The PDK used here is ASAP7 with modified .lib files: the timing, capacitance and power values were changed, while the .lef, .gds and wire RC files are unchanged. All results below are for the modified .lib, and differ from what the original PDK gives.

--- src/rtl/crack_sched.sv ---
// Purpose: spreads candidate keys [key_lo, key_hi] over NUM_CORES crack cores and reports the smallest matching key.
// Latency: accepted start to first core_en is 2 cycles; last verdict to rdy=1 is 2 cycles.
// Backpressure: a core gets a key only while it reports core_rdy and has no verdict outstanding; en is ignored while rdy=0.
module crack_sched #(
  parameter int NUM_CORES = 2,
  parameter int KEY_W     = 24
) (
  input  logic                       clk,
  input  logic                       rst_n,
  input  logic                       en,
  output logic                       rdy,
  input  logic [KEY_W-1:0]           key_lo,
  input  logic [KEY_W-1:0]           key_hi,
  output logic [KEY_W-1:0]           key,
  output logic                       key_valid,
  output logic [NUM_CORES-1:0]       core_en,
  output logic [NUM_CORES*KEY_W-1:0] core_key,
  input  logic [NUM_CORES-1:0]       core_rdy,
  input  logic [NUM_CORES-1:0]       core_done,
  input  logic [NUM_CORES-1:0]       core_match
);

  typedef enum logic [1:0] {
    S_IDLE   = 2'd0,
    S_SEARCH = 2'd1,
    S_DRAIN  = 2'd2,
    S_DONE   = 2'd3
  } state_t;

  state_t                     r_state;
  logic                       r_rdy;
  logic [KEY_W-1:0]           r_key;
  logic                       r_key_valid;
  logic [NUM_CORES-1:0]       r_core_en;
  // Doubles as the in-flight key record: a core's slot only changes on its next dispatch.
  logic [NUM_CORES*KEY_W-1:0] r_core_key;
  logic [KEY_W-1:0]           r_key_hi;
  // One bit wider than a key so that key_hi = all-ones still ends the sweep instead of wrapping.
  logic [KEY_W:0]             r_next_key;
  logic [NUM_CORES-1:0]       r_busy;
  logic [KEY_W-1:0]           r_best;
  logic                       r_found;

  logic [KEY_W-1:0]           w_best;
  logic                       w_found;
  logic [NUM_CORES-1:0]       w_avail;
  logic [NUM_CORES-1:0]       w_grant;
  logic [NUM_CORES-1:0]       w_busy_left;
  logic                       w_in_range;
  logic                       w_dispatch;

  assign rdy       = r_rdy;
  assign key       = r_key;
  assign key_valid = r_key_valid;
  assign core_en   = r_core_en;
  assign core_key  = r_core_key;

  // Verdicts only count for cores we are waiting on; stale pulses after a reset fall out here.
  assign w_busy_left = r_busy & ~core_done;

  // A core is a dispatch candidate when it is idle and owes us no verdict; pick the lowest index.
  assign w_avail    = core_rdy & ~r_busy;
  assign w_grant    = w_avail & (~w_avail + NUM_CORES'(1'b1));
  assign w_in_range = (r_next_key <= {1'b0, r_key_hi});
  assign w_dispatch = (r_state == S_SEARCH) && !r_found && w_in_range && (w_avail != '0);

  // Fold every matching verdict of this cycle into the running minimum.
  always_comb begin
    w_best  = r_best;
    w_found = r_found;
    for (int i = 0; i < NUM_CORES; i++) begin
      if ((r_state != S_IDLE) && core_done[i] && r_busy[i] && core_match[i]) begin
        if (!w_found || (r_core_key[i*KEY_W +: KEY_W] < w_best)) begin
          w_best  = r_core_key[i*KEY_W +: KEY_W];
          w_found = 1'b1;
        end
      end
    end
  end

  // Search control: start handshake, ascending dispatch, drain of in-flight cores, result publish.
  always_ff @(posedge clk or negedge rst_n) begin
    if (!rst_n) begin
      r_state     <= S_IDLE;
      r_rdy       <= 1'b1;
      r_key       <= '0;
      r_key_valid <= 1'b0;
      r_core_en   <= '0;
      r_core_key  <= '0;
      r_key_hi    <= '0;
      r_next_key  <= '0;
      r_busy      <= '0;
      r_best      <= '0;
      r_found     <= 1'b0;
    end else begin
      r_core_en <= '0;
      r_busy    <= w_busy_left;
      r_best    <= w_best;
      r_found   <= w_found;
      case (r_state)
        S_IDLE: begin
          if (en) begin
            r_key_hi    <= key_hi;
            r_next_key  <= {1'b0, key_lo};
            r_best      <= '0;
            r_found     <= 1'b0;
            r_key_valid <= 1'b0;
            r_rdy       <= 1'b0;
            r_state     <= (key_lo > key_hi) ? S_DONE : S_SEARCH;
          end
        end
        S_SEARCH: begin
          if (w_dispatch) begin
            r_core_en  <= w_grant;
            r_busy     <= w_busy_left | w_grant;
            r_next_key <= r_next_key + (KEY_W+1)'(1);
            for (int i = 0; i < NUM_CORES; i++) begin
              if (w_grant[i]) begin
                r_core_key[i*KEY_W +: KEY_W] <= r_next_key[KEY_W-1:0];
              end
            end
          end
          // Once a match is known no higher key can win, so stop handing out work.
          if (r_found || !w_in_range) begin
            r_state <= S_DRAIN;
          end
        end
        S_DRAIN: begin
          // Every key below the first match is done or in flight; wait for all of them.
          if (w_busy_left == '0) begin
            r_state <= S_DONE;
          end
        end
        S_DONE: begin
          if (r_found) begin
            r_key <= r_best;
          end
          r_key_valid <= r_found;
          r_rdy       <= 1'b1;
          r_state     <= S_IDLE;
        end
        default: begin
          r_state <= S_IDLE;
        end
      endcase
    end
  end

endmodule

--- config.mk ---
export PLATFORM = asap7
export DESIGN_NAME = crack_sched
export DESIGN_NICKNAME = d
export VERILOG_FILES = /design/src/rtl/crack_sched.sv
export SDC_FILE = /design/constraint.sdc
export NUM_CORES = 1
export LEC_CHECK = 0
export BUFFER_PORTS_ARGS = -buffer_cell BUFx2_ASAP7_75t_R
export CORE_UTILIZATION = 55
export CORNER = TC
export CTS_CLUSTER_DIAMETER = 30
export CTS_CLUSTER_SIZE = 10
export DETAILED_ROUTE_END_ITERATION = 16
export HOLD_SLACK_MARGIN = 15.0
export PLACE_DENSITY = 0.77
export RECOVER_POWER = 100
export SYNTH_ARGS = -nofsm -noshare
export SYNTH_HDL_FRONTEND = slang
export SYNTH_SLANG_ARGS = --single-unit
export TC_NLDM_LIB_FILES = /design/modified/asap7sc7p5t_AO_RVT_TT_nldm_211120.lib /design/modified/asap7sc7p5t_INVBUF_RVT_TT_nldm_220122.lib /design/modified/asap7sc7p5t_OA_RVT_TT_nldm_211120.lib /design/modified/asap7sc7p5t_SIMPLE_RVT_TT_nldm_211120.lib /design/modified/asap7sc7p5t_SEQ_RVT_TT_nldm_220123.lib
--- constraint.sdc ---
# times in ps, capacitances in fF
create_clock -name clk -period 1190 [get_ports clk]
set_input_delay 59.5 -clock clk [delete_from_list [all_inputs] [get_ports clk]]
set_output_delay 59.5 -clock clk [all_outputs]
set_load 1 [all_outputs]
--- asap7_excerpts/config.mk ---
# Some lines of asap7/config.mk
# A value set with ?= is a default, which the design's own settings replace.
export DONT_USE_CELLS          = *x1p*_ASAP7* *xp*_ASAP7*
export DONT_USE_CELLS          += SDF* ICG*
export PLACE_DENSITY ?= 0.60
export MIN_ROUTING_LAYER       ?= M2
export MIN_CLK_ROUTING_LAYER   ?= M4
export MAX_ROUTING_LAYER       ?= M7
--- asap7_excerpts/tech.lef ---
# Some lines of asap7/lef/asap7_tech_1x_201209.lef
LAYER M2
  TYPE ROUTING ;
  DIRECTION HORIZONTAL ;
  WIDTH 0.018 ;
  PITCH 0.045 0.036 ;
END M2
LAYER M3
  TYPE ROUTING ;
  DIRECTION VERTICAL ;
  PITCH 0.036 ;
  WIDTH 0.018 ;
END M3
LAYER M4
  TYPE ROUTING ;
  DIRECTION HORIZONTAL ;
  PITCH 0.048 ;
  WIDTH 0.024 ;
END M4
LAYER M5
  TYPE ROUTING ;
  DIRECTION VERTICAL ;
  PITCH 0.048 ;
  WIDTH 0.024 ;
END M5
LAYER M6
  TYPE ROUTING ;
  DIRECTION HORIZONTAL ;
  PITCH 0.064 ;
  WIDTH 0.032 ;
END M6
LAYER M7
  TYPE ROUTING ;
  DIRECTION VERTICAL ;
  PITCH 0.064 ;
  WIDTH 0.032 ;
  TYPE ROUTING ;
  DIRECTION VERTICAL ;
END M7
# Some lines of asap7/lef/asap7sc7p5t_28_R_1x_220121a.lef
SITE asap7sc7p5t
  CLASS CORE ;
  SIZE 0.054 BY 0.270 ;
END asap7sc7p5t
--- asap7_excerpts/setRC.tcl ---
# Some lines of asap7/setRC.tcl
# Resistance in kohm and capacitance in fF, per um of wire. Final timing uses extracted values instead.
set_layer_rc -layer M2 -resistance 4.62311E-02 -capacitance 1.84542E-01
set_layer_rc -layer M3 -resistance 3.63251E-02 -capacitance 1.53955E-01
set_layer_rc -layer M4 -resistance 2.03083E-02 -capacitance 1.89434E-01
set_layer_rc -layer M5 -resistance 1.93005E-02 -capacitance 1.71593E-01
set_layer_rc -layer M6 -resistance 1.18619E-02 -capacitance 1.76146E-01
set_layer_rc -layer M7 -resistance 1.25311E-02 -capacitance 1.47030E-01
set_wire_rc -signal -resistance 3.23151E-02 -capacitance 1.73323E-01
set_wire_rc -clock -resistance 5.13971E-02 -capacitance 1.44549E-01
--- asap7_excerpts/modified/cells.lib ---
/* modified .lib: these are not the original PDK's values */
/* An excerpt, not the whole library; the values are the modified ones that the flow read. It holds,
   for a selection of cell families, the type with the most instances after synthesis of run 1. It
   also covers part of the worst setup path after layout of run 1. Some of that path's arcs have
   their delay table, with only the index points near the path's slews and loads. Of an arc's
   conditions, only those that set its delay on the path are kept. The other tables are samples, cut
   to their first index points. Units and nominal conditions, the same in each file, are given once.
   Everything else is left out. */
/* /design/modified/asap7sc7p5t_AO_RVT_TT_nldm_211120.lib (modified) */
library (asap7sc7p5t_AO_RVT_TT_nldm_211120) {
  delay_model : table_lookup;
  capacitive_load_unit (1,ff);
  leakage_power_unit : "1pW";
  time_unit : "1ps";
  voltage_unit : "1V";
  nom_voltage : 0.7;
  lu_table_template (delay_template_7x7_x1) {
    variable_1 : input_net_transition;
    variable_2 : total_output_net_capacitance;
  }
  power_lut_template (power_template_7x7_x1) {
    variable_1 : input_transition_time;
    variable_2 : total_output_net_capacitance;
  }
  cell (AO21x1_ASAP7_75t_R) {
    area : 0.08748;
    leakage_power () {
      value : 258.439;
    }
    pin (Y) {
      direction : output;
      function : "(A1 * A2) + (B)";
      internal_power () {
        related_pin : "B";
        when : "(!A1 * !A2)";
        rise_power (power_template_7x7_x1) {
          index_1 ("5, 10");
          index_2 ("0.72, 1.44");
          values ( \
            "0.144533, 0.15033", \
            "0.138584, 0.144054" \
          );
        }
      }
    }
    pin (A1) {
      direction : input;
      capacitance : 0.578266;
    }
    pin (A2) {
      direction : input;
      capacitance : 0.592821;
    }
    pin (B) {
      direction : input;
      capacitance : 0.593566;
    }
  }
  cell (AO21x2_ASAP7_75t_R) {
    area : 0.10206;
    pin (Y) {
      direction : output;
      function : "(A1 * A2) + (B)";
      timing () {
        related_pin : "A1";
        timing_sense : positive_unate;
        timing_type : combinational;
        cell_fall (delay_template_7x7_x1) {
          index_1 ("40, 80, 160, 320");
          index_2 ("1.44, 2.88");
          values ( \
            "40.0888, 44.0724", \
            "50.8202, 55.0108", \
            "65.5475, 70.0776", \
            "85.808, 90.9123" \
          );
        }
      }
    }
    pin (A1) {
      direction : input;
      capacitance : 0.578593;
    }
    pin (A2) {
      direction : input;
      capacitance : 0.594672;
    }
    pin (B) {
      direction : input;
      capacitance : 0.595344;
    }
  }
}
/* /design/modified/asap7sc7p5t_INVBUF_RVT_TT_nldm_220122.lib (modified) */
library (asap7sc7p5t_INVBUF_RVT_TT_nldm_211120) {
  lu_table_template (delay_template_7x7_x1) {
    variable_1 : input_net_transition;
    variable_2 : total_output_net_capacitance;
  }
  cell (BUFx2_ASAP7_75t_R) {
    area : 0.0729;
    leakage_power () {
      value : 192.361;
    }
    pin (Y) {
      direction : output;
      function : "A";
      timing () {
        related_pin : "A";
        timing_sense : positive_unate;
        timing_type : combinational;
        cell_rise (delay_template_7x7_x1) {
          index_1 ("5, 10");
          index_2 ("1.44, 2.88");
          values ( \
            "22.9664, 27.4629", \
            "25.3772, 29.7792" \
          );
        }
      }
    }
    pin (A) {
      direction : input;
      capacitance : 0.443452;
    }
  }
  cell (INVx1_ASAP7_75t_R) {
    area : 0.04374;
    leakage_power () {
      value : 112.038;
    }
    pin (Y) {
      direction : output;
      function : "!A";
      timing () {
        related_pin : "A";
        timing_sense : negative_unate;
        timing_type : combinational;
        cell_rise (delay_template_7x7_x1) {
          index_1 ("5, 10");
          index_2 ("0.72, 1.44, 2.88");
          values ( \
            "6.49272, 9.25077, 14.641", \
            "8.1774, 10.9189, 16.2741" \
          );
        }
      }
    }
    pin (A) {
      direction : input;
      capacitance : 0.706718;
    }
  }
}
/* /design/modified/asap7sc7p5t_OA_RVT_TT_nldm_211120.lib (modified) */
library (asap7sc7p5t_OA_RVT_TT_nldm_211120) {
  lu_table_template (delay_template_7x7_x1) {
    variable_1 : input_net_transition;
    variable_2 : total_output_net_capacitance;
  }
  power_lut_template (power_template_7x7_x1) {
    variable_1 : input_transition_time;
    variable_2 : total_output_net_capacitance;
  }
  cell (OA21x2_ASAP7_75t_R) {
    area : 0.10206;
    leakage_power () {
      value : 263.177;
    }
    pin (Y) {
      direction : output;
      function : "(A1 * B) + (A2 * B)";
      internal_power () {
        related_pin : "B";
        when : "(!A1 * A2)";
        rise_power (power_template_7x7_x1) {
          index_1 ("5, 10");
          index_2 ("1.44, 2.88, 5.76");
          values ( \
            "0.341548, 0.358053, 0.374799", \
            "0.334266, 0.350274, 0.367448" \
          );
        }
      }
    }
    pin (A1) {
      direction : input;
      capacitance : 0.565778;
    }
    pin (A2) {
      direction : input;
      capacitance : 0.596589;
    }
    pin (B) {
      direction : input;
      capacitance : 0.584107;
    }
  }
  cell (OA31x2_ASAP7_75t_R) {
    area : 0.2187;
    pin (Y) {
      direction : output;
      function : "(A1 * B1) + (A2 * B1) + (A3 * B1)";
      timing () {
        related_pin : "A3";
        timing_sense : positive_unate;
        timing_type : combinational;
        cell_rise (delay_template_7x7_x1) {
          index_1 ("10, 20");
          index_2 ("1.44, 2.88");
          values ( \
            "42.2688, 48.5427", \
            "47.0338, 53.2456" \
          );
        }
      }
    }
    pin (A1) {
      direction : input;
      capacitance : 0.899391;
    }
    pin (A2) {
      direction : input;
      capacitance : 0.904043;
    }
    pin (A3) {
      direction : input;
      capacitance : 1.08491;
    }
    pin (B1) {
      direction : input;
      capacitance : 0.511836;
    }
  }
}
/* /design/modified/asap7sc7p5t_SIMPLE_RVT_TT_nldm_211120.lib (modified) */
library (asap7sc7p5t_SIMPLE_RVT_TT_nldm_211120) {
  lu_table_template (delay_template_7x7_x1) {
    variable_1 : input_net_transition;
    variable_2 : total_output_net_capacitance;
  }
  cell (AND2x2_ASAP7_75t_R) {
    area : 0.08748;
    leakage_power () {
      value : 283.096;
    }
    pin (Y) {
      direction : output;
      function : "(A * B)";
    }
    pin (A) {
      direction : input;
      capacitance : 0.425327;
    }
    pin (B) {
      direction : input;
      capacitance : 0.463163;
    }
  }
  cell (AND3x1_ASAP7_75t_R) {
    area : 0.08748;
    pin (Y) {
      direction : output;
      function : "(A * B * C)";
      timing () {
        related_pin : "A";
        timing_sense : positive_unate;
        timing_type : combinational;
        cell_rise (delay_template_7x7_x1) {
          index_1 ("160, 320");
          index_2 ("5.76, 11.52, 23.04");
          values ( \
            "71.577, 95.4101, 142.751", \
            "85.5334, 109.311, 156.395" \
          );
        }
      }
    }
    pin (A) {
      direction : input;
      capacitance : 0.518984;
    }
    pin (B) {
      direction : input;
      capacitance : 0.486653;
    }
    pin (C) {
      direction : input;
      capacitance : 0.486015;
    }
  }
  cell (MAJx2_ASAP7_75t_R) {
    area : 0.13122;
    leakage_power () {
      value : 289.062;
    }
    pin (Y) {
      direction : output;
      function : "(A * B) + (A * C) + (B * C)";
      timing () {
        related_pin : "A";
        timing_sense : positive_unate;
        timing_type : combinational;
        cell_rise (delay_template_7x7_x1) {
          index_1 ("5, 10, 20");
          index_2 ("1.44, 2.88, 5.76");
          values ( \
            "29.0026, 34.1491, 42.8873", \
            "30.9769, 36.1131, 44.8509", \
            "35.306, 40.4222, 49.1589" \
          );
        }
      }
    }
    pin (A) {
      direction : input;
      capacitance : 0.615547;
    }
    pin (B) {
      direction : input;
      capacitance : 1.16154;
    }
    pin (C) {
      direction : input;
      capacitance : 0.98778;
    }
  }
  cell (NAND2x1_ASAP7_75t_R) {
    area : 0.08748;
    leakage_power () {
      value : 177.909;
    }
    pin (Y) {
      direction : output;
      function : "(!A) + (!B)";
      timing () {
        related_pin : "B";
        timing_sense : negative_unate;
        timing_type : combinational;
        cell_fall (delay_template_7x7_x1) {
          index_1 ("80, 160");
          index_2 ("11.52, 23.04, 46.08");
          values ( \
            "59.0396, 89.7126, 151.671", \
            "77.5116, 115.126, 177.035" \
          );
        }
      }
    }
    pin (A) {
      direction : input;
      capacitance : 0.980281;
    }
    pin (B) {
      direction : input;
      capacitance : 0.980428;
    }
  }
  cell (NOR2x1_ASAP7_75t_R) {
    area : 0.08748;
    leakage_power () {
      value : 147.713;
    }
    pin (Y) {
      direction : output;
      function : "(!A * !B)";
      timing () {
        related_pin : "A";
        timing_sense : negative_unate;
        timing_type : combinational;
        cell_rise (delay_template_7x7_x1) {
          index_1 ("5, 10, 20");
          index_2 ("0.72, 1.44");
          values ( \
            "15.4786, 20.1577", \
            "17.9862, 22.7023", \
            "21.9677, 27.2155" \
          );
        }
      }
    }
    pin (A) {
      direction : input;
      capacitance : 0.781061;
    }
    pin (B) {
      direction : input;
      capacitance : 0.7934;
    }
  }
  cell (OR3x1_ASAP7_75t_R) {
    area : 0.08748;
    leakage_power () {
      value : 219.306;
    }
    pin (Y) {
      direction : output;
      function : "(A) + (B) + (C)";
      timing () {
        related_pin : "A";
        timing_sense : positive_unate;
        timing_type : combinational;
        cell_rise (delay_template_7x7_x1) {
          index_1 ("5, 10");
          index_2 ("0.72, 1.44");
          values ( \
            "12.1073, 14.8921", \
            "13.6322, 16.4118" \
          );
        }
      }
    }
    pin (A) {
      direction : input;
      capacitance : 0.585594;
    }
    pin (B) {
      direction : input;
      capacitance : 0.547531;
    }
    pin (C) {
      direction : input;
      capacitance : 0.547815;
    }
  }
  cell (TIEHIx1_ASAP7_75t_R) {
    area : 0.04374;
    leakage_power () {
      value : 1.78874;
    }
    pin (H) {
      direction : output;
      function : "1";
    }
  }
  cell (XNOR2x1_ASAP7_75t_R) {
    area : 0.17496;
    pin (Y) {
      direction : output;
      function : "(A * B) + (!A * !B)";
      timing () {
        related_pin : "B";
        timing_sense : positive_unate;
        timing_type : combinational;
        when : "A";
        cell_fall (delay_template_7x7_x1) {
          index_1 ("20, 40, 80");
          index_2 ("0.72, 1.44, 2.88");
          values ( \
            "27.9161, 30.8983, 36.3679", \
            "35.0498, 38.0871, 43.6689", \
            "44.909, 48.0517, 53.6713" \
          );
        }
      }
    }
    pin (A) {
      direction : input;
      capacitance : 1.27643;
    }
    pin (B) {
      direction : input;
      capacitance : 1.27373;
    }
  }
  cell (XNOR2x2_ASAP7_75t_R) {
    area : 0.16038;
    leakage_power () {
      value : 395.017;
    }
    pin (Y) {
      direction : output;
      function : "(A * B) + (!A * !B)";
    }
    pin (A) {
      direction : input;
      capacitance : 0.81703;
    }
    pin (B) {
      direction : input;
      capacitance : 0.789892;
    }
  }
}
/* /design/modified/asap7sc7p5t_SEQ_RVT_TT_nldm_220123.lib (modified) */
library (asap7sc7p5t_SEQ_RVT_TT_nldm_220123) {
  lu_table_template (delay_template_7x7) {
    variable_1 : input_net_transition;
    variable_2 : total_output_net_capacitance;
  }
  power_lut_template (passive_power_template_7x1) {
    variable_1 : input_transition_time;
  }
  cell (DFFASRHQNx1_ASAP7_75t_R) {
    area : 0.37908;
    leakage_power () {
      value : 349.152;
    }
    pin (QN) {
      direction : output;
      function : "IQN";
      timing () {
        related_pin : "CLK";
        timing_sense : non_unate;
        timing_type : rising_edge;
        cell_fall (delay_template_7x7) {
          index_1 ("20, 40");
          index_2 ("1.44, 2.88, 5.76");
          values ( \
            "59.4239, 67.9678, 80.5934", \
            "64.749, 73.2955, 85.9248" \
          );
        }
      }
    }
    pin (CLK) {
      direction : input;
      capacitance : 0.356432;
      internal_power () {
        when : "(!D * !RESETN * !SETN * !QN)";
        rise_power (passive_power_template_7x1) {
          index_1 ("5, 10");
          values ( \
            "0.301726, 0.298442" \
          );
        }
      }
    }
    pin (D) {
      direction : input;
      capacitance : 0.432493;
    }
    pin (RESETN) {
      direction : input;
      capacitance : 0.569638;
    }
    pin (SETN) {
      direction : input;
      capacitance : 0.831176;
    }
    ff (IQN,IQNN) {
      clear : "!SETN";
      clocked_on : "CLK";
      next_state : "!D";
      preset : "!RESETN";
    }
  }
}
The following results are with the modified .lib, not the original.
### Yosys cells after proc, flatten, opt, wreduce, memory -nomap -nowiden

Index checks and enable logic that the tools add are counted.

* flip-flop bits (word level): 154
* output and inout port bits: 76
* word-level logic and storage cells: 87
* input bits: 57

* bitwise logic cells: 7
* eq/ne operators: 7
* muxes and demuxes: 27
* reduce and logical (&&, ||, !) cells: 28
* magnitude comparators: 4
* add/subtract/negate cells: 2

Operators with widths (number)
* $mux W24: 6
* $mux W25: 2
* $pmux W25 S2: 1
* $lt A24 B24 Y1: 2
* $add A25 B1 Y25 const B: 1
* $le A25 B24 Y1: 1
* $gt A24 B24 Y1: 1
* $mux W2: 8
* $reduce_and A3 Y1: 4
* $logic_and A1 B1 Y1: 9
* $pmux W2 S4: 1
* $reduce_bool A2 Y1: 4
* $mux W1: 7
* $and A2 B2 Y2: 3
* $ne A2 B2 Y1 const B: 3
* $not A2 Y2: 3
* $reduce_and A2 Y1: 3
* $eq A2 B2 Y1 const B: 2
* $logic_not A2 Y1: 2
* $pmux W1 S2: 2
* $logic_not A1 Y1: 3
* $logic_or A1 B1 Y1: 3
* $add A2 B1 Y2 const B: 1
* $eq A2 B1 Y1 const B: 1
* other kinds (2): 2

### Longest topological paths before layout

Gate-level depths: netlist of run 1.

* depth in word-level cells: 11
* mapped depth: 16
* gate-level depth less buffers: 13

### Worst setup path before layout of run 1

Ideal clock, no wire load.

* path kind: register to register
* start point: register r_best[7]
* end point: register r_best[11]
* data arrival time: 714.2 ps
* data required time: 1164.1 ps
* clock period less this slack: 740.1 ps
* setup slack: 449.9 ps
* stages on the path, launching flop included: 16
* library setup time: 25.9 ps
* path buffers: 2
* cell sequence: DFFASRHQNx1 XNOR2x1 OA211x2 OA211x2 OA21x2 OA21x2 OR3x1 BUFx3 AOI21x1 XNOR2x2 OR5x1 OA211x2 OA222x2 BUFx6f AO21x2 OAI21x1

* cells in the longest elaborated chain, start to end: 10
* elaborated cells between the ends (all ways): 13
* those cells by class: order compare: 2; mux: 8; reduce/logical: 3

RTL lines
* from (decl): RTL line 41 `logic [KEY_W-1:0] r_best;`
* from (signal assigned): RTL line 98 `r_best <= w_best;`
* $lt A24 B24 Y1: RTL line 73 `if (!w_found || (r_core_key[i*KEY_W +: KEY_W] < w_best)) begin`
* $logic_or A1 B1 Y1: RTL line 73
* $mux W24 / $mux W1 (equally long branches): RTL line 73
* $mux W24 / $mux W1 (equally long branches): RTL line 72 `if ((r_state != S_IDLE) && core_done[i] && r_busy[i] && core_match[i]) begin`
* $lt A24 B24 Y1 / $logic_not A1 Y1 (equally long branches): RTL line 73
* $logic_or A1 B1 Y1: RTL line 73
* $mux W24: RTL line 73
* $mux W24 (*): RTL line 72
* $mux W24: RTL line 102 `if (en) begin`
* $mux W24 (*): RTL line 100 `case (r_state)`

Every way passes the cells marked *; elsewhere a longest branch is shown, timed or not.
A chain may end at the register's enable or synchronous reset.

### Final worst setup path of run 1

* start point: register r_best[7]
* end point: register r_best[23]

Same word-level chain as after synthesis.

### Cells and area after synthesis of run 1, for the excerpt's cell types

Cells by type
* INVx1: number 167, total area 7.305 µm²
* DFFASRHQNx1: number 154, total area 58.378 µm²
* OA21x2: number 107, total area 10.920 µm²
* AO21x1: number 86, total area 7.523 µm²
* OR3x1: number 70, total area 6.124 µm²
* BUFx2: number 52, total area 3.791 µm²
* NOR2x1: number 42, total area 3.674 µm²
* AND2x2: number 41, total area 3.587 µm²
* AND3x1: number 38, total area 3.324 µm²
* NAND2x1: number 37, total area 3.237 µm²
* XNOR2x2: number 30, total area 4.811 µm²
* AO21x2: number 20, total area 2.041 µm²
* MAJx2: number 18, total area 2.362 µm²
* OA31x2: number 8, total area 1.750 µm²
* XNOR2x1: number 2, total area 0.350 µm²
* TIEHIx1: number 1, total area 0.044 µm²
* other types (26): number 264, total area 32.776 µm²
* total: number 1137, total area 151.996 µm²

### Slew, load and delay along the final worst setup path of run 1

Loads are pin plus wire capacitance. Wire resistance can move a delay away from a plain table lookup.

* path kind: register to register
* clock arrival at the launching flip-flop: 110.2 ps

Arc by arc
* DFFASRHQNx1: timing arc CLK to QN, transitions rise to fall, wire delay to the input 0.0 ps, slew at the input 20.3 ps, load 4.93 fF, cell delay 76.7 ps, arrival at the output 186.9 ps
* XNOR2x1: timing arc B to Y, transitions fall to fall, wire delay to the input 0.6 ps, slew at the input 51.0 ps, load 0.51 fF, cell delay 36.9 ps, arrival at the output 224.4 ps
* OA211x2: timing arc C to Y, transitions fall to fall, wire delay to the input 0.0 ps, slew at the input 19.1 ps, load 1.32 fF, cell delay 66.3 ps, arrival at the output 290.7 ps
* OA211x2: timing arc B to Y, transitions fall to fall, wire delay to the input 0.1 ps, slew at the input 23.7 ps, load 0.72 fF, cell delay 63.3 ps, arrival at the output 354.1 ps
* OA21x2: timing arc B to Y, transitions fall to fall, wire delay to the input 0.1 ps, slew at the input 20.7 ps, load 1.74 fF, cell delay 37.0 ps, arrival at the output 391.2 ps
* OAI21x1: timing arc A2 to Y, transitions fall to rise, wire delay to the input 0.1 ps, slew at the input 20.0 ps, load 11.61 fF, cell delay 89.2 ps, arrival at the output 480.5 ps
* AND3x1: timing arc A to Y, transitions rise to rise, wire delay to the input 1.7 ps, slew at the input 176.7 ps, load 11.03 fF, cell delay 94.0 ps, arrival at the output 576.2 ps
* OA21x2: timing arc A2 to Y, transitions rise to rise, wire delay to the input 0.8 ps, slew at the input 110.7 ps, load 2.86 fF, cell delay 71.9 ps, arrival at the output 648.9 ps
* OA22x2: timing arc A2 to Y, transitions rise to rise, wire delay to the input 0.3 ps, slew at the input 32.7 ps, load 1.15 fF, cell delay 46.4 ps, arrival at the output 695.5 ps
* OA31x2: timing arc A3 to Y, transitions rise to rise, wire delay to the input 0.1 ps, slew at the input 18.2 ps, load 0.80 fF, cell delay 43.4 ps, arrival at the output 739.0 ps
* OA211x2: timing arc A1 to Y, transitions rise to rise, wire delay to the input 0.1 ps, slew at the input 17.0 ps, load 0.64 fF, cell delay 43.7 ps, arrival at the output 782.8 ps
* OA222x2: timing arc B2 to Y, transitions rise to rise, wire delay to the input 0.1 ps, slew at the input 17.2 ps, load 17.48 fF, cell delay 116.5 ps, arrival at the output 899.3 ps
* NAND2x1: timing arc B to Y, transitions rise to fall, wire delay to the input 2.5 ps, slew at the input 140.8 ps, load 20.89 fF, cell delay 99.5 ps, arrival at the output 1001.2 ps
* AO21x2: timing arc A1 to Y, transitions fall to fall, wire delay to the input 6.3 ps, slew at the input 155.1 ps, load 0.62 fF, cell delay 62.1 ps, arrival at the output 1069.5 ps

* data arrival time: 1069.6 ps
* data required time: 1292.0 ps
* setup slack: 222.4 ps

The following results are with the modified .lib, not the original.
==> results of run 1 <==
[sequential cells by signal, summed over array words and instances, names as in the netlist]
| signal | flops |
|---|---|
| core_key | 48 |
| r_next_key | 25 |
| key | 24 |
| r_best | 24 |
| r_key_hi | 24 |
| core_en | 2 |
| r_busy | 2 |
| r_state | 2 |
| key_valid | 1 |
| r_found | 1 |
| rdy | 1 |
[cell families (layout without fill, tap and decap cells)]
family / Yosys count / in the layout / synth area share, %
other: 1 / 154 / 0.0288
XOR/XNOR: 44 / 44 / 4.66
AO/OA/AOI/OAI: 383 / 383 / 28.7
flip-flops: 154 / 154 / 38.4
AND/OR/NAND/NOR: 306 / 306 / 18.4
buffers and inverters: 231 / 418 / 8.30
adder cells (fa/ha/maj): 18 / 18 / 1.55
[area by class of cell]
class                           count  area share, %
Tap cell                          122           1.99
Sequential cell                   154           32.7
Tie cell                          154           3.77
Inverter                          167           4.09
Clock inverter                      4          0.171
Clock buffer                       26           3.01
Timing Repair Buffer              221           9.02
Multi-Input combinational cell    751           45.3
[Yosys cell counts (26+ instances only)]
master | instances | area (um2)
OR3x1_ASAP7_75t_R | 70 | 6.12
OAI21x1_ASAP7_75t_R | 26 | 3.03
NOR2x1_ASAP7_75t_R | 42 | 3.67
NAND2x1_ASAP7_75t_R | 37 | 3.24
DFFASRHQNx1_ASAP7_75t_R | 154 | 58.4
OA211x2_ASAP7_75t_R | 34 | 3.97
XNOR2x2_ASAP7_75t_R | 30 | 4.81
BUFx2_ASAP7_75t_R | 52 | 3.79
INVx1_ASAP7_75t_R | 167 | 7.30
OA21x2_ASAP7_75t_R | 107 | 10.9
AND3x1_ASAP7_75t_R | 38 | 3.32
OR2x2_ASAP7_75t_R | 26 | 2.27
AO21x1_ASAP7_75t_R | 86 | 7.52
AND2x2_ASAP7_75t_R | 41 | 3.59
[per-stage QoR]
stage / util, % / total power (W) / hold WS [ps] / instance area, um2 / instances
3_3_place_gp: 61.2 / 0.00112 / 59.1 / 167 / 1486
6_report: 65.4 / 0.00133 / 21.8 / 179 / 1599
4_1_cts: 65.5 / 0.00133 / 16.5 / 179 / 1598
3_5_place_dp: 61.2 / 0.00113 / 59.9 / 167 / 1486
5_1_grt: 65.4 / 0.00137 / 17.4 / 179 / 1599
2_1_floorplan: - / 0.00102 / 34.4 / 159 / 1290
[power groups by stage]
stage | Clock [W] | Sequential, W | Combinational (W)
after global routing | 0.000200 | 0.000379 | 0.000786
final | 0.000195 | 0.000374 | 0.000763
after CTS | 0.000195 | 0.000373 | 0.000759
after global placement | 0 | 0.000377 | 0.000746
after detailed placement | 0 | 0.000378 | 0.000751
after floorplan | 0 | 0.000353 | 0.000664
[routing by layer]
| metal | part of all wire [%] | global-route usage, % | vias up | wire length [um] |
|---|---|---|---|---|
| M1 | - | - | 4462 | - |
| M2 | 34 | 30.2 | 6693 | 1260 |
| M3 | 51 | 26.8 | 971 | 1870 |
| M4 | 12 | 2.89 | 122 | 441 |
| M5 | 2.5 | 2.45 | 0 | 90 |
| M6 | 0 | 0 | 0 | 0 |
| M7 | 0 | 0 | - | 0 |
[worst paths after layout]
| check | endpoint | slack [ps] | depth (start not counted) |
|---|---|---|---|
| worst min-delay path | r_next_key[9]$_DFFE_PN0P_ | 22 | 4 |
| max in group asynchronous | rdy$_DFFE_PN1P_ | 742 | 4 |
| min in group asynchronous | r_key_hi[4]$_DFFE_PN0P_ | 64 | 3 |
| worst min register to register | r_best[14]$_DFF_PN0_ | 56 | 1 |
| worst max register to register | r_best[23]$_DFF_PN0_ | 222 | 13 |
| worst max-delay path | r_best[23]$_DFF_PN0_ | 222 | 13 |
[timing repair]
item                                   4_1_cts  5_1_grt
hold buffers                                82        1
endpoints found under the hold margin      120        3
gates resized for setup                      0        0
[worst max-delay path, cell delays in order, from the launching register on]
cell	delay, ps
DFFASRHQNx1_ASAP7_75t_R	77
XNOR2x1_ASAP7_75t_R	37
OA211x2_ASAP7_75t_R	66
OA211x2_ASAP7_75t_R	63
OA21x2_ASAP7_75t_R	37
OAI21x1_ASAP7_75t_R	89
AND3x1_ASAP7_75t_R	94
OA21x2_ASAP7_75t_R	72
OA22x2_ASAP7_75t_R	46
OA31x2_ASAP7_75t_R	43
OA211x2_ASAP7_75t_R	44
OA222x2_ASAP7_75t_R	116
NAND2x1_ASAP7_75t_R	99
AO21x2_ASAP7_75t_R	62
==> Flow_metrics.wiki, run 1 <==
{| class="wikitable"
! Metric !! Value
|-
| Worst Hold Launch || key_lo[9]
|-
| Post-detailed-route count of antenna-violating nets || 0
|-
| Leading register cell type out of synthesis || DFFASRHQNx1_ASAP7_75t_R
|-
| Leak Pwr || 206 nW
|-
| Outcome || complete, but fails checks
|-
| Netlist area before placement || 152 um2
|-
| Sequential element share of the synthesized area || 38.4%
|-
| Synthesized area per cell || 0.134 um2
|-
| Crit path required time || 1292 ps
|-
| Worst clock skew || 7.93 ps
|-
| Endpoints failing setup || 0
|-
| Type of the worst setup path || reg2reg
|-
| Total detailed-routing wirelength || 3660 um
|-
| Die outline height || 18.6 um
|-
| Worst slew margin relative to its limit || -34.6%
|-
| Hpwl dp || 2690 um
|-
| Switching share of power || 29.9%
|-
| Maximum clock frequency || 1.03 GHz
|-
| Count of port buffers added during placement || 132
|-
| Pin count of the biggest net entering global routing || 84
|-
| First-pass DRT Iterations || 4
|-
| Clock tree buffer depth || 2
|-
| Synthesized instance count || 1137
|-
| Seq cells post-synth || 154
|-
| Share of total power in sequential cells || 28.1%
|-
| Number of core rows || 61
|-
| Share of total power in combinational logic || 57.3%
|-
| Area taken by flip-flops and latches || 58.4 um2
|-
| Std-Cell Core Area || 273 um2
|-
| Area of the multi-input gates || 80.9 um2
|-
| First-pass GRT wire length || 5660 um
|-
| Final total negative setup slack || 0 ps
|-
| Top fanout value on the critical path || 25
|-
| Pwr Density || 7450 mW/mm2
|-
| Startpoint Class || flip-flop
|-
| Number of primary I/O pins || 133
|-
| Share of cells above drive strength 1 || 37.8%
|-
| Final-report hold violation count || 0
|-
| Routed WL per cell || 2.29 um
|-
| Power spent charging and discharging nets || 0.000398 W
|-
| Setup fix buffers added after clock tree synthesis || 0
|-
| Critical path endpoint category || flip-flop
|-
| Launch point of the critical path || r_best[7]$_DFF_PN0_
|-
| Setup repair after global routing missed its margin || no
|-
| Violations in the final reports || max-slew violations
|-
| Share of flip-flops with an asynchronous set or reset || 100%
|-
| Count of antenna diodes in the layout || 0
|-
| Die outline area || 347 um2
|-
| Final layout net count || 1523
|-
| Worst endpoint data arrival time || 1070 ps
|-
| RePlAce Congestion || 0.624
|-
| Actual slew at the worst max-slew pin || 431 ps
|-
| Detailed-route via count || 12248
|-
| Area grow syn2layout || 17.6%
|-
| Yosys warning count || 1
|-
| RR Startpoint || r_best[7]$_DFF_PN0_
|-
| Slew Viols, Final || 156
|-
| Latest clock arrival within the worst-skew pair || 112 ps
|-
| Count of H-tree levels built during CTS || 4
|-
| Number of remaining DRC errors || 0
|-
| Post-Place Worst Slack || 286 ps
|-
| Maximum vdd ir drop || 3980 uV
|-
| Minimum setup slack in the final design || 222 ps
|-
| CTS tree || done
|-
| Min-Delay Path Class || in2reg
|-
| Clock sink count || 154
|-
| Initial core utilization || 55.7%
|-
| Power share of the clock group || 14.6%
|-
| Detailed-route vias per instance || 7.66
|-
| Root buffer cell || BUFx4_ASAP7_75t_R
|-
| 1st-iter DRT viols || 332
|-
| Commonest cells after routing, fill and taps aside || 223 x BUFx2_ASAP7_75t_R, 167 x INVx1_ASAP7_75t_R, 154 x DFFASRHQNx1_ASAP7_75t_R, 154 x TIEHIx1_ASAP7_75t_R, 107 x OA21x2_ASAP7_75t_R
|-
| Number of buffers created by CTS || 17
|-
| Most common cell after layout, fill and taps aside || BUFx2_ASAP7_75t_R
|-
| Portion of the clock cycle consumed by the worst path in the final layout || 81.3%
|-
| Time the final worst path needs with I/O delays and setup || 968 ps
|-
| Number of distinct library cell variants in the gate-level netlist after synthesis || 42
|-
| Die width || 18.6 um
|-
| Max-cap violation count || 0
|-
| Number of global-route vias before repair || 10861
|-
| Global routing usage summed across all routing layers || 12.7%
|-
| GRT overflow || 0
|-
| Final-layout fill cell count || 1471
|-
| Internal power || 0.000933 W
|-
| Clock Pin Slew Worst Setup and Hold Paths || 21 ps
|}
Note: power is estimated with default switching activity, not from simulation.
==> run 2, diff against run 1 <==
==> constraint.sdc (replaced) <==
# times in ps, capacitances in fF
create_clock -name clk -period 951 [get_ports clk]
set_input_delay 47.55 -clock clk [delete_from_list [all_inputs] [get_ports clk]]
set_output_delay 47.55 -clock clk [all_outputs]
set_load 1 [all_outputs]
The following results are with the modified .lib, not the original.
==> Flow_metrics.wiki, run 2 (synthesis gave the netlist of run 1 again) <==
{| class="wikitable"
! Metric !! Value
|-
| Number of buffers created by CTS || 17 (unchanged)
|-
| Type of the worst setup path || reg2reg
|-
| GRT overflow || 0 (unchanged)
|-
| Total detailed-routing wirelength || 3720 um (+1.5%)
|-
| Min-Delay Path Class || in2reg
|-
| Critical path endpoint category || flip-flop
|-
| Number of primary I/O pins || 133 (unchanged)
|-
| Std-Cell Core Area || 273 um2 (unchanged)
|-
| Register-to-register path setup slack || 40 ps (-182 ps)
|-
| Cell Area, Placed || 168 um2 (+0.37%)
|-
| Global routing usage summed across all routing layers || 13.0% (+0.24 points)
|-
| Worst endpoint data arrival time || 1003 ps (-66 ps)
|-
| 1st-iter DRT viols || 416 (+25%)
|-
| Share of cells above drive strength 1 || 39.8% (+2.0 points)
|-
| Area grow syn2layout || 19.4%
|-
| Levels on crit path || 14 (+1)
|-
| Actual slew at the worst max-slew pin || 418 ps (-12.4 ps)
|-
| Maximum vdd ir drop || 4920 uV (+23%)
|-
| Routed WL per cell || 2.26 um (-1.4%)
|-
| Portion of the clock cycle consumed by the worst path in the final layout || 95.8% (+14 points)
|-
| Worst stage delay on the critical path || 101 ps (-16 ps)
|-
| Largest register FFs || 48 (unchanged)
|-
| Time the final worst path needs with I/O delays and setup || 911 ps (-56.7 ps)
|-
| Number of cells on the worst reg-to-reg path || 14 (+1)
|-
| CTS tree || done
|-
| Placed instance count || 1493 (+0.47%)
|-
| Leak Pwr || 210 nW (+1.9%)
|-
| Setup repair after global routing missed its margin || no
|-
| Die width || 18.6 um (unchanged)
|-
| Max-cap violation count || 0 (unchanged)
|-
| Ordered cell list for the critical path || XNOR2x1, OA211x2, OA211x2, OA21x2, OA21x2, OR3x1, AOI21x1, XNOR2x2, OR5x1, OA211x2, OA222x2, BUFx2, AO221x1, OAI21x1
|-
| Worst Path Buf+Inv || 1 (+1)
|-
| Most common cell after layout, fill and taps aside || BUFx2_ASAP7_75t_R
|-
| Initial core utilization || 55.7% (unchanged)
|-
| Maximum clock frequency || 1.10 GHz (+6.2%)
|-
| Violations in the final reports || max-slew violations
|-
| Die outline height || 18.6 um (unchanged)
|-
| Worst hold path stage count || 4 (unchanged)
|-
| Final layout net count || 1569 (+3.0%)
|-
| First-pass GRT wire length || 5770 um (+2.0%)
|-
| Outcome || complete, but fails checks
|-
| Detailed-route vias per instance || 7.61 (-0.67%)
|-
| Count of antenna diodes in the layout || 0 (unchanged)
|-
| Latest clock arrival within the worst-skew pair || 113 ps (about the same)
|-
| Pin count of the biggest net entering global routing || 88 (+4.8%)
|-
| Endpoints failing setup || 0 (unchanged)
|-
| Launch point of the critical path || r_best[7]$_DFF_PN0_
|-
| First-pass DRT Iterations || 4 (unchanged)
|-
| Commonest cells after routing, fill and taps aside || 261 x BUFx2_ASAP7_75t_R, 167 x INVx1_ASAP7_75t_R, 154 x DFFASRHQNx1_ASAP7_75t_R, 154 x TIEHIx1_ASAP7_75t_R, 107 x OA21x2_ASAP7_75t_R
|-
| Detailed-route via count || 12531 (+2.3%)
|-
| Clock tree buffer depth || 2 (unchanged)
|-
| Final design utilization || 66.4% (+1.0 points)
|-
| Count of H-tree levels built during CTS || 4 (unchanged)
|-
| Worst slew margin relative to its limit || -30.8% (+3.9 points)
|-
| Number of core rows || 61 (unchanged)
|-
| Worst Hold Launch || key_lo[4]
|-
| Final instance count without filler cells || 1647 (+3.0%)
|-
| Hpwl dp || 2690 um (-0.16%)
|-
| RR Startpoint || r_best[7]$_DFF_PN0_
|-
| Number of remaining DRC errors || 0 (unchanged)
|-
| Root buffer cell || BUFx4_ASAP7_75t_R
|-
| Startpoint Class || flip-flop
|-
| Number of global-route vias before repair || 11200 (+3.1%)
|-
| Count of port buffers added during placement || 132 (unchanged)
|-
| Final-report hold violation count || 0 (unchanged)
|-
| Slew Viols, Final || 119 (-24%)
|-
| Hold Worst Slack || 20.2 ps (-1.58 ps)
|-
| Cell area after layout || 181 um2 (+1.5%)
|-
| Die outline area || 347 um2 (unchanged)
|-
| Clock Pin Slew Worst Setup and Hold Paths || 21 ps (about the same)
|-
| Worst clock skew || 7.89 ps (-0.0488 ps)
|-
| Crit path max-delay family || compound AO/OA/AOI/OAI gates
|-
| Top fanout value on the critical path || 24 (-4.0%)
|-
| Crit path required time || 1044 ps (-248 ps)
|-
| Final total negative setup slack || 0 ps (unchanged)
|-
| Clock sink count || 154 (unchanged)
|-
| CP max stage cell || OR3x1_ASAP7_75t_R
|-
| Library cell appearing most often on the critical path || OA211x2_ASAP7_75t_R
|-
| RePlAce Congestion || 0.612 (-1.9%)
|-
| Post-detailed-route count of antenna-violating nets || 0 (unchanged)
|-
| Pwr Density || 9120 mW/mm2 (+22%)
|}
run 2: changes by cell type in the layout (fill, tap and decap cells not counted):
| cell | change |
|---|---|
| BUFx2_ASAP7_75t_R | +38 |
| BUFx3_ASAP7_75t_R | +5 |
| NAND2x1_ASAP7_75t_R | -1 |
| BUFx16f_ASAP7_75t_R | -4 |
| BUFx10_ASAP7_75t_R | +1 |
| BUFx4_ASAP7_75t_R | +1 |
| INVx2_ASAP7_75t_R | +4 |
| INVx3_ASAP7_75t_R | +3 |
| NAND2x2_ASAP7_75t_R | +1 |
run 2: repair_timing:
| action | 4_1_cts | 5_1_grt |
|---|---|---|
| endpoints found under the setup margin | 0 | 0 |
| setup buffers | 0 | 0 |
| hold endpoints to repair | 118 | 8 |
| hold buffers | 114 | 8 |
run 2: worst paths after layout:
check,endpoint
setup / recovery,r_best[3]$_DFF_PN0_
hold / removal,r_next_key[4]$_DFFE_PN0P_
setup reg to reg,r_best[3]$_DFF_PN0_
hold reg to reg,r_best[3]$_DFF_PN0_
max in group asynchronous,rdy$_DFFE_PN1P_
min in group asynchronous,r_key_hi[6]$_DFFE_PN0P_
run 2: stage by stage:
| step | total power, W | worst slack [ps] |
|---|---|---|
| after floorplan | 0.00127 | 211 |
| after global placement | 0.00141 | 84.8 |
| after detailed placement | 0.00141 | 74.2 |
| after CTS | 0.00165 | 68.9 |
| after global routing | 0.00170 | 28.6 |
| final | 0.00165 | 40.2 |
run 2: cell type report:
cell class / count / area [um2]
Clock inverter: 11 / 0.758
Clock buffer: 21 / 4.16
Sequential cell: 154 / 58.4
Tie cell: 154 / 6.74
Timing Repair Buffer: 267 / 19.6
Inverter: 167 / 7.30
Multi-Input combinational cell: 751 / 81.0
Tap cell: 122 / 3.56
Fill cell: 1473 / 91.6
run 2: routing by layer:
layer  vias up  global-route usage (%)  routed length (um)
M1        4554                       -                   -
M2        6864                    30.2                1250
M3         998                    27.0                1900
M4         115                    3.47                 473
M5           0                    2.88                  99
M6           0                       0                   0
M7           -                       0                   0
run 2: power by group:
part,internal [W],total (W),switching (W)
sequential,0.000362,0.000459,0.0000969
combinational,0.000647,0.000986,0.000338
clock,0.000142,0.000209,0.0000668
total,0.00115,0.00165,0.000502
run 2: worst min-delay path, delay by kind of cell:
family | cells | cell delay, ps
compound gates | 2 | 48
buf+inv | 2 | 52
==> run 3, diff against run 2 <==
--- a/config.mk
+++ b/config.mk
@@ -5,14 +5,14 @@
 export SDC_FILE = /design/constraint.sdc
 export NUM_CORES = 1
 export LEC_CHECK = 0
-export BUFFER_PORTS_ARGS = -buffer_cell BUFx2_ASAP7_75t_R
 export CORE_UTILIZATION = 55
 export CORNER = TC
 export CTS_CLUSTER_DIAMETER = 30
 export CTS_CLUSTER_SIZE = 10
 export DETAILED_ROUTE_END_ITERATION = 16
+export DONT_BUFFER_PORTS = 1
 export HOLD_SLACK_MARGIN = 15.0
-export PLACE_DENSITY = 0.77
+export PLACE_DENSITY = 0.73
 export RECOVER_POWER = 100
 export SYNTH_ARGS = -nofsm -noshare
 export SYNTH_HDL_FRONTEND = slang
The following results are with the modified .lib, not the original.
==> Flow_metrics.wiki, run 3 (synthesis gave the netlist of run 1 again) <==
{| class="wikitable"
! Metric !! Value
|-
| Crit path required time || 1036 ps (-8 ps)
|-
| Switching share of power || 30.0% (-0.36 points)
|-
| RePlAce Congestion || 0.606 (-0.96%)
|-
| Initial core utilization || 55.7% (unchanged)
|-
| Internal power || 0.00116 W (+1.1%)
|-
| Type of the worst setup path || reg2reg
|-
| Share of total power in sequential cells || 27.6% (-0.2 points)
|-
| Std-Cell Core Area || 273 um2 (unchanged)
|-
| Post-detailed-route count of antenna-violating nets || 0 (unchanged)
|-
| Leak Pwr || 205 nW (-2.6%)
|-
| Worst Hold Launch || core_rdy[1]
|-
| Total detailed-routing wirelength || 3820 um (+2.8%)
|-
| Die outline area || 347 um2 (unchanged)
|-
| Final-report hold violation count || 0 (unchanged)
|-
| Detailed-route via count || 12292 (-1.9%)
|-
| Maximum clock frequency || 1.10 GHz (+0.28%)
|-
| Cell area after layout || 177 um2 (-2.5%)
|-
| Routed WL per cell || 2.43 um (+7.7%)
|-
| First-pass GRT wire length || 5840 um (+1.1%)
|-
| Top fanout value on the critical path || 24 (unchanged)
|-
| Largest register FFs || 48 (unchanged)
|-
| Number of remaining DRC errors || 0 (unchanged)
|-
| Hpwl dp || 2670 um (-0.70%)
|-
| Worst hold endpoint || r_next_key[0]$_DFFE_PN0P_
|-
| Endpoints failing setup || 0 (unchanged)
|-
| Reg2reg end || r_best[22]$_DFF_PN0_
|-
| Final total negative setup slack || 0 ps (unchanged)
|-
| First-pass DRT Iterations || 4 (unchanged)
|-
| Actual slew at the worst max-slew pin || 454 ps (+35.5 ps)
|-
| Area grow syn2layout || 16.4%
|-
| Number of core rows || 61 (unchanged)
|-
| Pin count of the biggest net entering global routing || 85 (-3.4%)
|-
| Critical path endpoint category || flip-flop
|-
| Clock sink count || 154 (unchanged)
|-
| Slew Viols, Final || 157 (+32%)
|-
| Power spent charging and discharging nets || 0.000499 W (-0.67%)
|-
| Latest clock arrival within the worst-skew pair || 112 ps (about the same)
|-
| Power share of the clock group || 14.6% (+2.0 points)
|-
| Setup fix buffers added after clock tree synthesis || 0 (unchanged)
|-
| CTS tree || done
|-
| Count of port buffers added during placement || 0 (-100%)
|-
| Min-Delay Path Class || in2reg
|-
| Maximum vdd ir drop || 3740 uV (-24%)
|-
| Register-to-register path setup slack || 43 ps (+3 ps)
|-
| Share of cells above drive strength 1 || 36.7% (-3.1 points)
|-
| Pwr Density || 9400 mW/mm2 (+3.1%)
|-
| Share of total power in combinational logic || 57.7% (-1.9 points)
|-
| GRT overflow || 0 (unchanged)
|-
| Worst slew margin relative to its limit || -41.8% (-11 points)
|-
| Number of global-route vias before repair || 10988 (-1.9%)
|-
| Die width || 18.6 um (unchanged)
|-
| Detailed-route vias per instance || 7.81 (+2.7%)
|-
| Clock Pin Slew Worst Setup and Hold Paths || 20 ps (about the same)
|-
| Hold Buf Count CTS || 183 (+61%)
|-
| Outcome || complete, but fails checks
|-
| Count of antenna diodes in the layout || 0 (unchanged)
|-
| Time the final worst path needs with I/O delays and setup || 908 ps (-2.55 ps)
|-
| Worst hold path stage count || 5 (+1)
|-
| Global routing usage summed across all routing layers || 13.2% (+0.26 points)
|-
| Max-cap violation count || 0 (unchanged)
|-
| Setup repair after global routing missed its margin || no
|-
| Root buffer cell || BUFx4_ASAP7_75t_R
|-
| Worst endpoint data arrival time || 993 ps (-10 ps)
|-
| 1st-iter DRT viols || 406 (-2.4%)
|-
| Final layout net count || 1497 (-4.6%)
|-
| Number of cells on the worst reg-to-reg path || 14 (unchanged)
|-
| Number of buffers created by CTS || 17 (unchanged)
|-
| Commonest cells after routing, fill and taps aside || 192 x BUFx2_ASAP7_75t_R, 167 x INVx1_ASAP7_75t_R, 154 x DFFASRHQNx1_ASAP7_75t_R, 154 x TIEHIx1_ASAP7_75t_R, 107 x OA21x2_ASAP7_75t_R
|-
| Portion of the clock cycle consumed by the worst path in the final layout || 95.5% (-0.27 points)
|-
| RR Startpoint || r_best[7]$_DFF_PN0_
|-
| Cell Area, Placed || 158 um2 (-5.9%)
|-
| Worst clock skew || 8.64 ps (+0.756 ps)
|-
| Die outline height || 18.6 um (unchanged)
|-
| Violations in the final reports || max-slew violations
|-
| Startpoint Class || flip-flop
|-
| Number of primary I/O pins || 133 (unchanged)
|-
| Count of H-tree levels built during CTS || 4 (unchanged)
|-
| Most common cell after layout, fill and taps aside || BUFx2_ASAP7_75t_R
|-
| Clock tree buffer depth || 2 (unchanged)
|}
-- run 3: cell types whose count changed in the layout (fill, tap and decap cells not counted) --
| cell | delta |
|---|---|
| BUFx16f_ASAP7_75t_R | +4 |
| BUFx3_ASAP7_75t_R | -1 |
| INVx2_ASAP7_75t_R | -2 |
| BUFx4_ASAP7_75t_R | -1 |
| BUFx10_ASAP7_75t_R | -1 |
| INVx4_ASAP7_75t_R | -1 |
| INVx3_ASAP7_75t_R | -3 |
| BUFx2_ASAP7_75t_R | -69 |
-- run 3: worst max path at each step --
stage	slack, ps	startpoint	to
CTS	64	r_best[7]$_DFF_PN0_	r_best[22]$_DFF_PN0_
floorplan	211	r_best[7]$_DFF_PN0_	r_best[11]$_DFF_PN0_
detailed placement	78	r_best[7]$_DFF_PN0_	r_best[22]$_DFF_PN0_
global placement	81	r_best[7]$_DFF_PN0_	r_best[19]$_DFF_PN0_
finish	43	r_best[7]$_DFF_PN0_	r_best[22]$_DFF_PN0_
global route	31	r_best[7]$_DFF_PN0_	r_best[19]$_DFF_PN0_
-- run 3: power by group through the flow --
stage | clock network (W) | registers, W | logic [W]
6_report | 0.000243 | 0.000460 | 0.000960
5_1_grt | 0.000249 | 0.000466 | 0.000990
3_5_place_dp | 0 | 0.000464 | 0.000875
2_1_floorplan | 0 | 0.000441 | 0.000831
4_1_cts | 0.000243 | 0.000458 | 0.000954
3_3_place_gp | 0 | 0.000462 | 0.000870
-- run 3: per-layer routing --
metal  GRT usage (%)  vias to the layer above  wire (um)
M1                 -                     4410          -
M2              30.8                     6761       1300
M3              27.6                     1004       1900
M4              3.91                      117        512
M5              2.57                        0        114
M6                 0                        0          0
M7                 0                        -          0
-- run 3: layout make-up --
class                   instances  area, um2
flip-flops and latches        154       58.4
repair buffers                195       14.3
clock inverters                 5      0.335
inverters                     167       7.30
tie cells                     154       6.74
multi-input cells             751       81.0
fillers                      1440       96.2
well taps                     122       3.56
clock buffers                  25       5.31
-- run 3: worst max-delay path, stage by stage, from the launching register on --
cell                     delay, ps
DFFASRHQNx1_ASAP7_75t_R         77
XNOR2x1_ASAP7_75t_R             37
OA211x2_ASAP7_75t_R             65
OA211x2_ASAP7_75t_R             62
OA21x2_ASAP7_75t_R              37
OA21x2_ASAP7_75t_R              72
OR3x1_ASAP7_75t_R              102
AOI21x1_ASAP7_75t_R             46
XNOR2x2_ASAP7_75t_R             52
OR5x1_ASAP7_75t_R               46
OA211x2_ASAP7_75t_R             53
OA222x2_ASAP7_75t_R             86
BUFx2_ASAP7_75t_R               70
AO221x1_ASAP7_75t_R             49
OAI21x1_ASAP7_75t_R             16
-- run 3: per-stage QoR --
step	setup slack (ps)	hold WS, ps	instances	util, %	total power [W]
detailed placement	77.6	31.3	1359	57.8	0.00134
global placement	81.1	32.1	1359	57.8	0.00133
global route	31.1	16.3	1573	64.8	0.00170
CTS	64.0	15.1	1572	64.8	0.00165
floorplan	211	22.5	1290	-	0.00127
finish	42.7	17.3	1573	64.8	0.00166
